<file path="config.mk">
export PLATFORM = ihp-sg13g2
export DESIGN_NAME = host_bus_arb
export DESIGN_NICKNAME = d
export VERILOG_FILES = /design/src/rtl/host_bus_arb.sv
export SDC_FILE = /design/constraint.sdc
export NUM_CORES = 1
export LEC_CHECK = 0
export BUFFER_PORTS_ARGS = -buffer_cell sg13g2_buf_2
export CORE_MARGIN = 20
export CORE_UTILIZATION = 29
export DETAILED_ROUTE_END_ITERATION = 7
export PLACE_DENSITY = 0.88
export RECOVER_POWER = 50
export SLEW_MARGIN = 15
export SYNTH_ARGS = -nofsm -noshare
export SYNTH_HDL_FRONTEND = slang
export SYNTH_SLANG_ARGS = --single-unit
</file>
<file path="constraint.sdc">
create_clock -name clk_i -period 0.8 [get_ports clk_i]
set_input_delay 0.16 -clock clk_i [delete_from_list [all_inputs] [get_ports clk_i]]
set_output_delay 0.16 -clock clk_i [all_outputs]
set_load 0.05 [all_outputs]
</file>
<file path="src/rtl/host_bus_arb.sv">
// Round-robin two-master / one-slave host bus arbiter, one outstanding transaction.
// Optional slave watchdog enabled by defining ARB_TIMEOUT_EN.
module host_bus_arb #(
  parameter int unsigned TIMEOUT_CYCLES = 1024,
  parameter logic [31:0] TIMEOUT_RDATA  = 32'hDEADBEEF
) (
  input  logic        clk_i,
  input  logic        rst_i,

  input  logic        m0_req,
  input  logic        m0_we,
  input  logic [31:0] m0_addr,
  input  logic [3:0]  m0_be,
  input  logic [31:0] m0_wdata,
  output logic        m0_ack,
  output logic        m0_resp,
  output logic [31:0] m0_rdata,

  input  logic        m1_req,
  input  logic        m1_we,
  input  logic [31:0] m1_addr,
  input  logic [3:0]  m1_be,
  input  logic [31:0] m1_wdata,
  output logic        m1_ack,
  output logic        m1_resp,
  output logic [31:0] m1_rdata,

  output logic        s_req,
  output logic        s_we,
  output logic [31:0] s_addr,
  output logic [3:0]  s_be,
  output logic [31:0] s_wdata,
  input  logic        s_ack,
  input  logic        s_resp,
  input  logic [31:0] s_rdata,

  output logic        timeout_o
);

  localparam logic [1:0] IDLE  = 2'd0;
  localparam logic [1:0] ADDR  = 2'd1;
  localparam logic [1:0] RDATA = 2'd2;

  logic [1:0]  state;
  logic [1:0]  state_nxt;
  logic        gnt;
  logic        gnt_nxt;
  logic        last_gnt;
  logic        last_gnt_nxt;
  logic        force_cpl;
  logic        force_nxt;
  logic        tmo_hit;

  logic        sel_req;
  logic        sel_we;
  logic [31:0] sel_addr;
  logic [3:0]  sel_be;
  logic [31:0] sel_wdata;

  logic        in_addr;
  logic        in_rdata;
  logic        ack_evt;
  logic        resp_evt;
  logic        tmo_evt;
  logic [31:0] cpl_rdata;

  // Request mux driven purely by the registered grant
  always_comb begin
    sel_req   = m0_req;
    sel_we    = m0_we;
    sel_addr  = m0_addr;
    sel_be    = m0_be;
    sel_wdata = m0_wdata;
    if (gnt) begin
      sel_req   = m1_req;
      sel_we    = m1_we;
      sel_addr  = m1_addr;
      sel_be    = m1_be;
      sel_wdata = m1_wdata;
    end
  end

  assign in_addr  = (state == ADDR);
  assign in_rdata = (state == RDATA);

  // A real slave handshake in the limit cycle takes precedence over the watchdog
  assign ack_evt   = in_addr && sel_req && (s_ack || tmo_hit);
  assign resp_evt  = in_rdata && (s_resp || tmo_hit || force_cpl);
  assign tmo_evt   = (in_addr && sel_req && !s_ack && tmo_hit) ||
                     (in_rdata && !s_resp && tmo_hit);
  assign cpl_rdata = s_resp ? s_rdata : TIMEOUT_RDATA;

`ifdef ARB_TIMEOUT_EN
  localparam logic [15:0] TMO_LIMIT = 16'(TIMEOUT_CYCLES - 1);

  logic [15:0] tmo_cnt;

  always_ff @(posedge clk_i or posedge rst_i) begin
    if (rst_i) begin
      tmo_cnt   <= '0;
      force_cpl <= 1'b0;
    end else begin
      force_cpl <= force_nxt;
      if ((state_nxt != state) && (state_nxt != IDLE)) begin
        tmo_cnt <= '0;
      end else if (in_addr || in_rdata) begin
        tmo_cnt <= tmo_cnt + 16'd1;
      end
    end
  end

  // The forced read completion cycle must not raise a second watchdog event
  assign tmo_hit = (in_addr || in_rdata) && (tmo_cnt == TMO_LIMIT) && !force_cpl;
`else
  logic unused_cfg;

  assign tmo_hit    = 1'b0;
  assign force_cpl  = 1'b0;
  assign unused_cfg = ^{16'(TIMEOUT_CYCLES), force_nxt};
`endif

  always_comb begin
    state_nxt    = state;
    gnt_nxt      = gnt;
    last_gnt_nxt = last_gnt;
    force_nxt    = 1'b0;
    case (state)
      IDLE: begin
        if (m0_req || m1_req) begin
          // On a tie the master not served last wins
          gnt_nxt      = (m0_req && m1_req) ? !last_gnt : m1_req;
          last_gnt_nxt = gnt_nxt;
          state_nxt    = ADDR;
        end
      end
      ADDR: begin
        if (!sel_req) begin
          state_nxt = IDLE;
        end else if (ack_evt) begin
          if (sel_we) begin
            state_nxt = IDLE;
          end else begin
            state_nxt = RDATA;
            force_nxt = !s_ack;
          end
        end
      end
      RDATA: begin
        if (resp_evt) begin
          state_nxt = IDLE;
        end
      end
      default: begin
        state_nxt = IDLE;
      end
    endcase
  end

  always_ff @(posedge clk_i or posedge rst_i) begin
    if (rst_i) begin
      state    <= IDLE;
      gnt      <= 1'b0;
      last_gnt <= 1'b1;
    end else begin
      state    <= state_nxt;
      gnt      <= gnt_nxt;
      last_gnt <= last_gnt_nxt;
    end
  end

  // Slave side is only driven while the address phase is open
  assign s_req   = in_addr && sel_req && !tmo_hit;
  assign s_we    = in_addr && sel_we;
  assign s_addr  = in_addr ? sel_addr  : '0;
  assign s_be    = in_addr ? sel_be    : '0;
  assign s_wdata = in_addr ? sel_wdata : '0;

  assign m0_ack   = ack_evt && !gnt;
  assign m1_ack   = ack_evt && gnt;
  assign m0_resp  = resp_evt && !gnt;
  assign m1_resp  = resp_evt && gnt;
  assign m0_rdata = m0_resp ? cpl_rdata : '0;
  assign m1_rdata = m1_resp ? cpl_rdata : '0;

  assign timeout_o = tmo_evt;

endmodule

</file>
======== Word level (Yosys, flattened, before mapping) ========
Index checks and enable logic that the tools add are counted.
storage, ports and cells
  flip-flop bits (word level) ............. 4
  input port bits ......................... 176
  logic and storage cells ................. 41
  output and inout bits ................... 139
operators by class
  mux-type cells .......................... 18
  equality and inequality tests ........... 5
  reduce and logical (&&, ||, !) cells .... 15
operators with widths
  kind                  number
  $mux W32              7
  $mux W2               5
  $logic_and A1 B1 Y1   9
  $mux W4               2
  $pmux W2 S3           1
  $mux W1               3
  $ne A3 B2 Y1 const B  1
  $reduce_and A3 Y1     1
  $eq A2 B1 Y1 const B  1
  $eq A2 B2 Y1 const B  1
  $logic_not A1 Y1      2
  $logic_not A2 Y1      1
  $ne A2 B1 Y1 const B  1
  $ne A2 B2 Y1 const B  1
  $reduce_and A2 Y1     1
  $logic_or A1 B1 Y1    1

======== Longest topological paths before layout ========
Gate-level depths: netlist of run 1.
  depth after elaboration ................. 6
  depth in mapped cells ................... 6

======== Worst setup path before layout of run 1 ========
No wires, ideal clock.
  path kind ............................... register to output
  start point ............................. register state[1]
  end point ............................... output port s_wdata[11]
  buffers on the path ..................... 3
  stages on the path, launching flop included .. 6
  arrival time ............................ 0.895 ns
  slack ................................... -0.255 ns
  cell sequence ........................... dfrbpq_1 nand2b_1 buf_1 buf_4 buf_2 a21oi_1
between the ends
  word-level cells in the longest chain between the ends .. 2
RTL lines
  what                    line  text
  from (decl)             44    logic [1:0] state;
  from (signal assigned)  165   state <= state_nxt;
  $eq A2 B1 Y1            n/a
  $mux W32                176   assign s_wdata = in_addr ? sel_wdata : '0;
  to (decl)               32    output logic [31:0] s_wdata,
No other way between the ends.

======== Final worst setup path of run 1 ========
  start point ............................. register state[1]
  end point ............................... output port m0_rdata[6]
between the ends
  word-level cells in the longest chain between the ends .. 4
RTL lines
  what                 line  text
  $eq A2 B2 Y1         84    assign in_rdata = (state == RDATA);
  $logic_and A1 B1 Y1  88    assign resp_evt = in_rdata && (s_resp || tmo_hit || force_cpl);
  $logic_and A1 B1 Y1  180   assign m0_resp = resp_evt && !gnt;
  $mux W32             182   assign m0_rdata = m0_resp ? cpl_rdata : '0;
  to (decl)            17    output logic [31:0] m0_rdata,
No other way between the ends.

==> results of run 1 <==
-- layer usage --
layer   wire length (um)  vias to the layer above
Metal1                 -                     1782
Metal2             14900                     2169
Metal3             10600                      442
Metal4              3950                        2
Metal5                 3                        -
-- kinds of logic (layout without fill, tap and decap cells) --
| kind of cell | count (synthesis) | in the layout |
|---|---|---|
| multiplexers | 3 | 3 |
| buffers and inverters | 35 | 401 |
| AND/OR/NAND/NOR | 216 | 216 |
| AO/OA/AOI/OAI | 72 | 72 |
| other | 1 | 1 |
| flip-flops | 4 | 4 |
-- area by class of cell --
type,count,area [um^2],area share
flip-flops and latches,4,201,0.0213
multi-input cells,291,2990,0.316
tie cells,1,7.26,0.000766
clock buffers,4,50.8,0.00537
inverters,3,21.8,0.00230
repair buffers,394,6200,0.655
-- final timing paths --
path                       cells past startpoint  startpoint  slack (ns)           to
min reg2reg                                    2    last_gnt        0.33          gnt
min in group asynchronous                      2       rst_i        0.32          gnt
max reg2reg                                    6         gnt       -0.19     state[1]
min                                            3       s_ack        0.23     state[0]
max                                            6    state[1]       -0.41  m0_rdata[6]
max in group asynchronous                      2       rst_i        0.46     state[0]
-- report_power, final --
part,internal (W),switching [W]
Combinational,0.00538,0.00645
Clock,0.000150,0.0000570
Sequential,0.000398,0.0000762
-- flip-flops by register name, summed over array words and instances, names as in the netlist --
signal / count
state: 2
gnt: 1
last_gnt: 1
-- cell usage in the layout (no fill, tap or decap), types with 2 or more instances in the layout --
cell	instances
dfrbpq_2	3
buf_4	29
a21oi_2	68
and2_2	65
nor2_2	2
nor2b_2	2
nand2b_1	2
inv_1	2
buf_16	8
o21ai_1	2
buf_2	191
nand2_2	17
mux2_1	3
and2_1	2
nand2_1	121
buf_1	17
buf_8	153
-- Yosys cell counts, drive strengths merged --
cell / n
and3: 2
tielo: 1
buf: 32
inv: 3
nor2b: 2
nand3: 1
dfrbpq: 4
and2: 67
nand2b: 3
o21ai: 2
a22oi: 1
a21oi: 69
mux2: 3
nor2: 3
nand2: 138
-- stage by stage --
stage / area (um^2) / setup WS, ns / std cells / util / total power [W]
after floorplan: 4010 / -0.140 / 331 / - / 0.00652
after global placement: 6870 / -0.237 / 681 / 0.671 / 0.00838
after detailed placement: 6870 / -0.331 / 682 / 0.672 / 0.00862
after CTS: 9150 / -0.361 / 698 / 0.894 / 0.0115
after global routing: 9470 / -0.456 / 697 / 0.925 / 0.0129
final: 9470 / -0.409 / 697 / 0.925 / 0.0125
-- worst max-delay path, delay by kind of cell, from the launching register on --
family / cells / cell delay [ns]
simple gates: 3 / 0.43
buf+inv: 3 / 0.28
flops: 1 / 0.18
-- what timing repair did --
item,in CTS,in global routing
hold endpoints to repair,0,0
pin swaps,5,16
setup buffers,15,9
gates cloned,0,0
resized for setup,297,48
setup endpoints to repair,139,140
==> impl_results.md, run 1 <==
* Xor/xnor share of the synthesized area at 0
* Final period util at 1.51
* Largest family of logic cells by synthesized area: simple AND/OR/NAND/NOR gates
* Element type at the critical path end: primary output
* DP HPWL at approximately 18 mm
* Die W at 145 um
* Global-route usage over all layers at 0.171
* First drt pass iteration count at 4
* Synth area leader: nand2_1
* Cts hold-fix bufs at 0
* Final Critical Period at 1.21 ns
* Worst-Skew Late Latency at 0.15 ns
* Vias/cell at between 6 and 7
* Max-Cap Viols at 0
* Clk slew on worst S/H paths at 0.03 ns
* Required @ worst endpoint at 0.64 ns
* Die Footprint at 20900 um^2
* Top cell by count, worst path: buf_8
* Sequential element share of the synthesized area at 0.0618
* CTS buffer count at 3
* Max FO, Critical Path at 6
* Drt wl/cell at ~42 um
* Avg Inst Size Synth at about 9.6 um^2
* Via count at 4395
* Yosys warning count at 1
* Tap cell count at 0
* Vias in the first global route at 3922
* Nets@finish at 874
* Sinks on the clock net at 4
* Total gr overflow at 0
* Synth top area share at 0.316
* Fillers at between 200 and 250
* Root Buffer: buf_4
* Skew final at a little over 0.00006 ns
* Metal2 Use GR at 0.473
* Failing checks: setup timing
* Drt initial violations at 493
* CTS tree: done
* Antenna cells at 0
* Setup TNS at -49.67 ns
* Synthesis-to-finish area growth at 198%
* Multiplexer share of the synthesized area at 0.0172
* CP Cell Sequence: nor2b_2 > and3_2 > buf_8 > buf_16 > and2_2 > buf_8
* Outcome: finished with violations
* Unrepaired setup endpoints after global routing: yes
* Initial antenna violation count at 0
* Row count at 26
* Ranking of synthesized cells by area: nand2_1 (32%), a21oi_1 (20%), and2_1 (19%)
* Synthesized net count at 507
* Gpl congestion at 0.661
* Startpoint Class: register
* Most used routing layer in global routing: Metal2
* Post-synthesis register bit count at 4
* Final Hold Vio Count at 0
* Post-Synthesis Cell Area at ~3200 um^2
* Synthesized netlist cell count at 331
* Pin slew with the least headroom to its limit at 0.121 ns
* Min-delay worst type: input port to register
* Worst hold slack at 0.228 ns
* Leak pwr at 235 nW
* Crit path kind: register to primary output
* DR DRC count at 0
* Crit path max-delay cell type: and3_2
* Worst relative slew slack at 0.952
* Compound-cell area share of the yosys netlist at 0.206
* Pin count of the biggest net entering global routing at 9
* Synth cell types at 21
* Final setup viols at 140
* Post-synthesis simple-gate area fraction at 0.540
* Layout cell share with drive strength beyond 1 at 0.776
* IO buf count at 313
* Die Y at 145 um
* IO Count at ~320
* Remaining antenna violation count after routing at 0
* Max-fanout violation count at 0
* GR Metal3 Demand/Resource at 0.214
* F_max at 827 MHz
* H-tree depth at 1
* Final wirelength at ~30 mm
* VDD IR-drop max at 24.0 mV
* First-pass GRT wire length at 37.7 mm
* Fin worst setup slack at -0.409 ns
* Metal4 Use GR at 0.0345
* Core ar. at 10200 um^2
* Initial core utilization at 0.310
* PD cells at between 1000 and 1500 nW/um^2
* Crit path largest cell delay at around 0.20 ns
* Worst path arrival time at roughly 1.1 ns
* Clock Path Buffers at 2
* Final slew viol count at 0
Power figures use the tool's default switching activity.
==> run 2, diff against run 1 <==
SETUP_SLACK_MARGIN = 0.1   (was not set)
==> run 2 against run 1 <==
- the run still ends with setup timing unresolved
- die area is the same
- critical path type unchanged
- wire length fell by 7.8%
- worst setup slack got worse by 0.029 ns
- largest cell class unchanged
==> impl_results.md, run 2 (synthesis results as in run 1) <==
* Fillers at 303 (was 247)
* Synthesis-to-finish area growth at 184% (was 198%)
* Antenna cells at 0 (unchanged)
* Final setup viols at 140 (unchanged)
* Die Footprint at 20900 um^2 (unchanged)
* Total gr overflow at 0 (unchanged)
* Startpoint Class: register (unchanged)
* Clock Path Buffers at 2 (unchanged)
* Hold Crit Depth at 3 (unchanged)
* Biggest regs: state x2, gnt x1, last_gnt x1 (unchanged)
* DR DRC count at 0 (unchanged)
* Worst path arrival time at 1.08 ns (was 1.05 ns)
* Final slew viol count at 0 (unchanged)
* Final Non-Filler Cells at 687 (was 697)
* Max-fanout violation count at 0 (unchanged)
* Inst Count DP at 677 (was 682)
* Worst relative slew slack at 0.944 (was 0.952)
* Final period util at 1.55 (was 1.51)
* Worst-Skew Late Latency at 0.16 ns (was 0.15 ns)
* Tap cell count at 0 (unchanged)
* Final wirelength at 27.2 mm (was 29.5 mm)
* Final Hold Vio Count at 0 (unchanged)
* Drt wl/cell at 39.6 um (was 42.4 um)
* Remaining antenna violation count after routing at 0 (unchanged)
* Vias/cell at 6.07 (was 6.31)
* Row count at 26 (unchanged)
* PD cells at 1300 nW/um^2 (was 1320 nW/um^2)
* F_max at 808 MHz (was 827 MHz)
* First drt pass iteration count at 4 (unchanged)
* Skew final at 0.00439 ns (was 0.0000612 ns)
* CTS tree: done (unchanged)
* Die W at 145 um (unchanged)
* Nets@finish at 864 (was 874)
* Max-Cap Viols at 0 (unchanged)
* Root Buffer: buf_4 (unchanged)
* Vias in the first global route at 3771 (was 3922)
* Leak pwr at 244 nW (was 235 nW)
* Crit path kind: register to primary output (unchanged)
* Drt initial violations at 412 (was 493)
* Initial antenna violation count at 0 (unchanged)
* Initial core utilization at 0.310 (unchanged)
* First-pass GRT wire length at 35.0 mm (was 37.7 mm)
* H-tree depth at 1 (unchanged)
* Most frequent cells in the layout: buf_2 (196), buf_8 (143), nand2_1 (135) (was buf_2 (191), buf_8 (153), nand2_1 (121))
* Max FO, Critical Path at 8 (was 6)
* Global-route usage over all layers at 0.159 (was 0.171)
* Die Y at 145 um (unchanged)
* VDD IR-drop max at 23.6 mV (was 24.0 mV)
* DP HPWL at 17.5 mm (was 17.9 mm)
* IO Count at 315 (unchanged)
* Biggest register: state (unchanged)
* Unrepaired setup endpoints after global routing: yes (unchanged)
* Required @ worst endpoint at 0.64 ns (about the same)
* Leading cell type in the layout, fill and taps excluded: buf_2 (unchanged)
* IO buf count at 313 (unchanged)
* Max reg flops at 2 (unchanged)
* Pin slew with the least headroom to its limit at 0.141 ns (was 0.121 ns)
* Failing checks: setup timing (unchanged)
* Outcome: finished with violations (unchanged)
* Pwr Total at 0.0118 W (was 0.0125 W)
* Element type at the critical path end: primary output (unchanged)
* Path depth of the worst reg2reg path at 6 (unchanged)
* Final Critical Period at 1.24 ns (was 1.21 ns)
* Via count at 4168 (was 4395)
* Gpl congestion at 0.661 (about the same)
* Core ar. at 10200 um^2 (unchanged)
* Min-delay worst type: input port to register (unchanged)
* Layout cell share with drive strength beyond 1 at 0.757 (was 0.776)
* CTS buffer count at 3 (unchanged)
* Pin count of the biggest net entering global routing at 9 (unchanged)
* Fin worst setup slack at -0.437 ns (was -0.409 ns)
* Sinks on the clock net at 4 (unchanged)
* Clk slew on worst S/H paths at 0.03 ns (about the same)
-- run 2: final timing paths --
kind / startpoint / endpoint / slack [ns]
max reg2reg: gnt / state[1] / -0.15
min in group asynchronous: rst_i / gnt / 0.29
max in group asynchronous: rst_i / state[1] / 0.48
min: s_resp / state[1] / 0.25
max: state[1] / m0_rdata[5] / -0.44
min reg2reg: last_gnt / gnt / 0.31
-- run 2: through the flow --
step | hold WS [ns] | utilization | cell area (um^2) | setup WS (ns) | setup TNS [ns]
after global placement | 0.296 | 0.653 | 6690 | -0.245 | -27.95
after floorplan | 0.246 | - | 4020 | -0.140 | -11.85
after detailed placement | 0.300 | 0.653 | 6690 | -0.293 | -30.84
after global routing | 0.250 | 0.881 | 9020 | -0.452 | -56.64
after CTS | 0.225 | 0.850 | 8700 | -0.369 | -46.75
final | 0.246 | 0.881 | 9020 | -0.437 | -51.68
-- run 2: area by class of cell --
type | count | area [um^2] | area share
timing repair buffer | 384 | 5800 | 0.644
multi-input combinational | 291 | 2930 | 0.325
clock buffer | 4 | 50.8 | 0.00563
sequential | 4 | 201 | 0.0223
tie | 1 | 7.26 | 0.000805
inverter | 3 | 21.8 | 0.00241
-- run 2: critical path: stages, from the launching register on --
cell	delay, ns
dfrbpq_2	0.18
nor2b_2	0.12
and3_2	0.21
buf_4	0.15
and2_2	0.12
buf_4	0.13
-- run 2: metal layers --
metal,routed length (um),global-route usage,up-vias
Metal5,18,0,-
Metal4,3320,0.0358,6
Metal3,9660,0.194,354
Metal2,14200,0.441,2052
Metal1,-,-,1756
-- run 2: power by group --
part / total, W / switching [W] / internal, W
Sequential: 0.000447 / 0.0000495 / 0.000397
Clock: 0.000213 / 0.0000626 / 0.000150
Combinational: 0.0111 / 0.00616 / 0.00494
-- run 2: timing repair --
| item | CTS | global route |
|---|---|---|
| setup endpoints to repair | 142 | 142 |
| gates resized for setup | 282 | 31 |
| gates cloned | 0 | 0 |
| pin swaps | 1 | 2 |
| hold buffers | 0 | 0 |
| setup buffers | 2 | 4 |
==> run 3, diff against run 2 <==
CORE_ASPECT_RATIO = 1.2   (was not set)
CORE_UTILIZATION = 33   (was 29)
PLACE_DENSITY = 0.94   (was 0.88)
clock period = 1.2 ns   (was 0.8 ns; I/O delays follow)
==> run 3 against run 2 <==
- the flow now stops in global routing (5_1_grt)
- synthesized cell count unchanged
- area after synthesis unchanged
==> impl_results.md, run 3 <==
* Row count at 27 (was 26)
* Synth area leader: nand2_1 (unchanged)
* Cts hold-fix bufs at 0 (unchanged)
* Synthesized netlist cell count at 331 (unchanged)
* Avg Inst Size Synth at 9.59 um^2 (unchanged)
* Post-synth top flop: dfrbpq_1 (unchanged)
* DP HPWL at 17.2 mm (was 17.5 mm)
* Ranking of synthesized cells by area: nand2_1 (32%), a21oi_1 (20%), and2_1 (19%) (unchanged)
* Outcome: did not finish (was finished with violations)
* Post-synthesis register bit count at 4 (unchanged)
* Clock Path Buffers at 2 (unchanged)
* IO buf count at 313 (unchanged)
* Root Buffer: buf_4 (unchanged)
* Sinks on the clock net at 4 (unchanged)
* Fail Step: global routing (5_1_grt)
* Worst_ep grt: state[1]$_DFFE_PP0P_/D
* Die W at 130 um (was 145 um)
* Initial core utilization at 0.348 (was 0.310)
* Most frequent cells after synthesis: nand2_1 (138), a21oi_1 (69), and2_1 (67), buf_1 (18), buf_16 (6) (unchanged)
* Gpl congestion at 0.657 (was 0.661)
* Pin count of the biggest net entering global routing at 9
* Yosys warning count at 1 (unchanged)
* CTS buffer count at 3 (unchanged)
* Synth cell types at 21 (unchanged)
* H-tree depth at 1 (unchanged)
* Post-Synthesis Cell Area at 3170 um^2 (unchanged)
* Synthesized net count at 507 (unchanged)
* First Err: [ERROR DPL-0038] Utilization greater than 100%, impossible to legalize
* Synth top area share at 0.316 (unchanged)
* Inst Count DP at 673 (was 677)
* IO Count at 315 (unchanged)
* Die Y at 147 um (was 145 um)
* Count leader, synth: nand2_1 (unchanged)
* Sequential element share of the synthesized area at 0.0618 (unchanged)
* WEP type: register data pin
-- run 3: cell counts after synthesis --
No cell type changed its count.
-- run 3: logic make-up after synthesis --
group	share of synthesized area
and+or+nand+nor	0.540
AOI/OAI and AO/OA	0.206
buffers and inverters	0.172
DFF	0.0618
muxes	0.0172
other	0.00229
-- run 3: what timing repair did --
action / 4_1_cts
pin swaps: 34
setup buffers: 6
setup endpoints to repair: 138
gates resized for setup: 328
-- run 3: per-stage QoR --
stage | area [um^2] | worst slack, ns | util | hold slack (ns) | setup TNS [ns]
2_1_floorplan | 3180 | 0.0649 | - | 0.260 | 0
3_3_place_gp | 6130 | 0.0267 | 0.673 | 0.300 | 0
3_5_place_dp | 6130 | -0.0298 | 0.673 | 0.309 | -0.152
4_1_cts | 8350 | -0.0865 | 0.916 | 0.293 | -4.54
==> run 4, diff against run 3 <==
CORE_ASPECT_RATIO = not set   (was 1.2)
PLACE_DENSITY = not set   (was 0.94)
PLACE_DENSITY_LB_ADDON = 0.15   (was not set)
SETUP_SLACK_MARGIN = not set   (was 0.1)
==> run 4 against run 3 <==
- synthesized cell count stayed put
- area after synthesis did not move
- the run again fails in global routing (5_1_grt)
==> impl_results.md, run 4 <==
* Initial core utilization at 0.345 (was 0.348)
* Gpl congestion at 0.663 (was 0.657)
* Die W at 138 um (was 130 um)
* Synth top area share at 0.316 (unchanged)
* Outcome: did not finish (unchanged)
* Worst_ep grt: m1_rdata[4] (was state[1]$_DFFE_PP0P_/D)
* CTS buffer count at 3 (unchanged)
* Root Buffer: buf_4 (unchanged)
* H-tree depth at 1 (unchanged)
* Post-synth top flop: dfrbpq_1 (unchanged)
* Clock Path Buffers at 2 (unchanged)
* First Err: [ERROR DPL-0038] Utilization greater than 100%, impossible to legalize (unchanged)
* Synthesized net count at 507 (unchanged)
* Synth cell types at 21 (unchanged)
* Pin count of the biggest net entering global routing at 9
* Placed cell areas at 6050 um^2 (was 6130 um^2)
* Die Y at 138 um (was 147 um)
* Row count at 25 (was 27)
* Ranking of synthesized cells by area: nand2_1 (32%), a21oi_1 (20%), and2_1 (19%) (unchanged)
* Synth area leader: nand2_1 (unchanged)
* Sequential element share of the synthesized area at 0.0618 (unchanged)
* DP HPWL at 16.0 mm (was 17.2 mm)
* Post-synthesis register bit count at 4 (unchanged)
* Dpl ws at -0.0242 ns (was -0.0298 ns)
* Sinks on the clock net at 4 (unchanged)
* Avg Inst Size Synth at 9.59 um^2 (unchanged)
* Count leader, synth: nand2_1 (unchanged)
* Yosys warning count at 1 (unchanged)
* IO Count at 315 (unchanged)
* Synthesized netlist cell count at 331 (unchanged)
* Most frequent cells after synthesis: nand2_1 (138), a21oi_1 (69), and2_1 (67), buf_1 (18), buf_16 (6) (unchanged)
* Fail Step: global routing (5_1_grt) (unchanged)
* Post-Synthesis Cell Area at 3170 um^2 (unchanged)
* WEP type: top-level output (was register data pin)
* IO buf count at 313 (unchanged)
[run 4: repair_timing]
action                     CTS
setup endpoints to repair  129
pin swaps                   31
hold buffers                 0
setup buffers                3
resized for setup          296
[run 4: cells by family after synthesis]
group	share of synthesized area
other	0.00229
and+or+nand+nor	0.540
buffers and inverters	0.172
DFF	0.0618
AOI/OAI and AO/OA	0.206
muxes	0.0172
[run 4: stage by stage]
stage	TNS, ns	cells
global placement	0	667
detailed placement	-0.0357	667
floorplan	0	331
CTS	-2.77	673
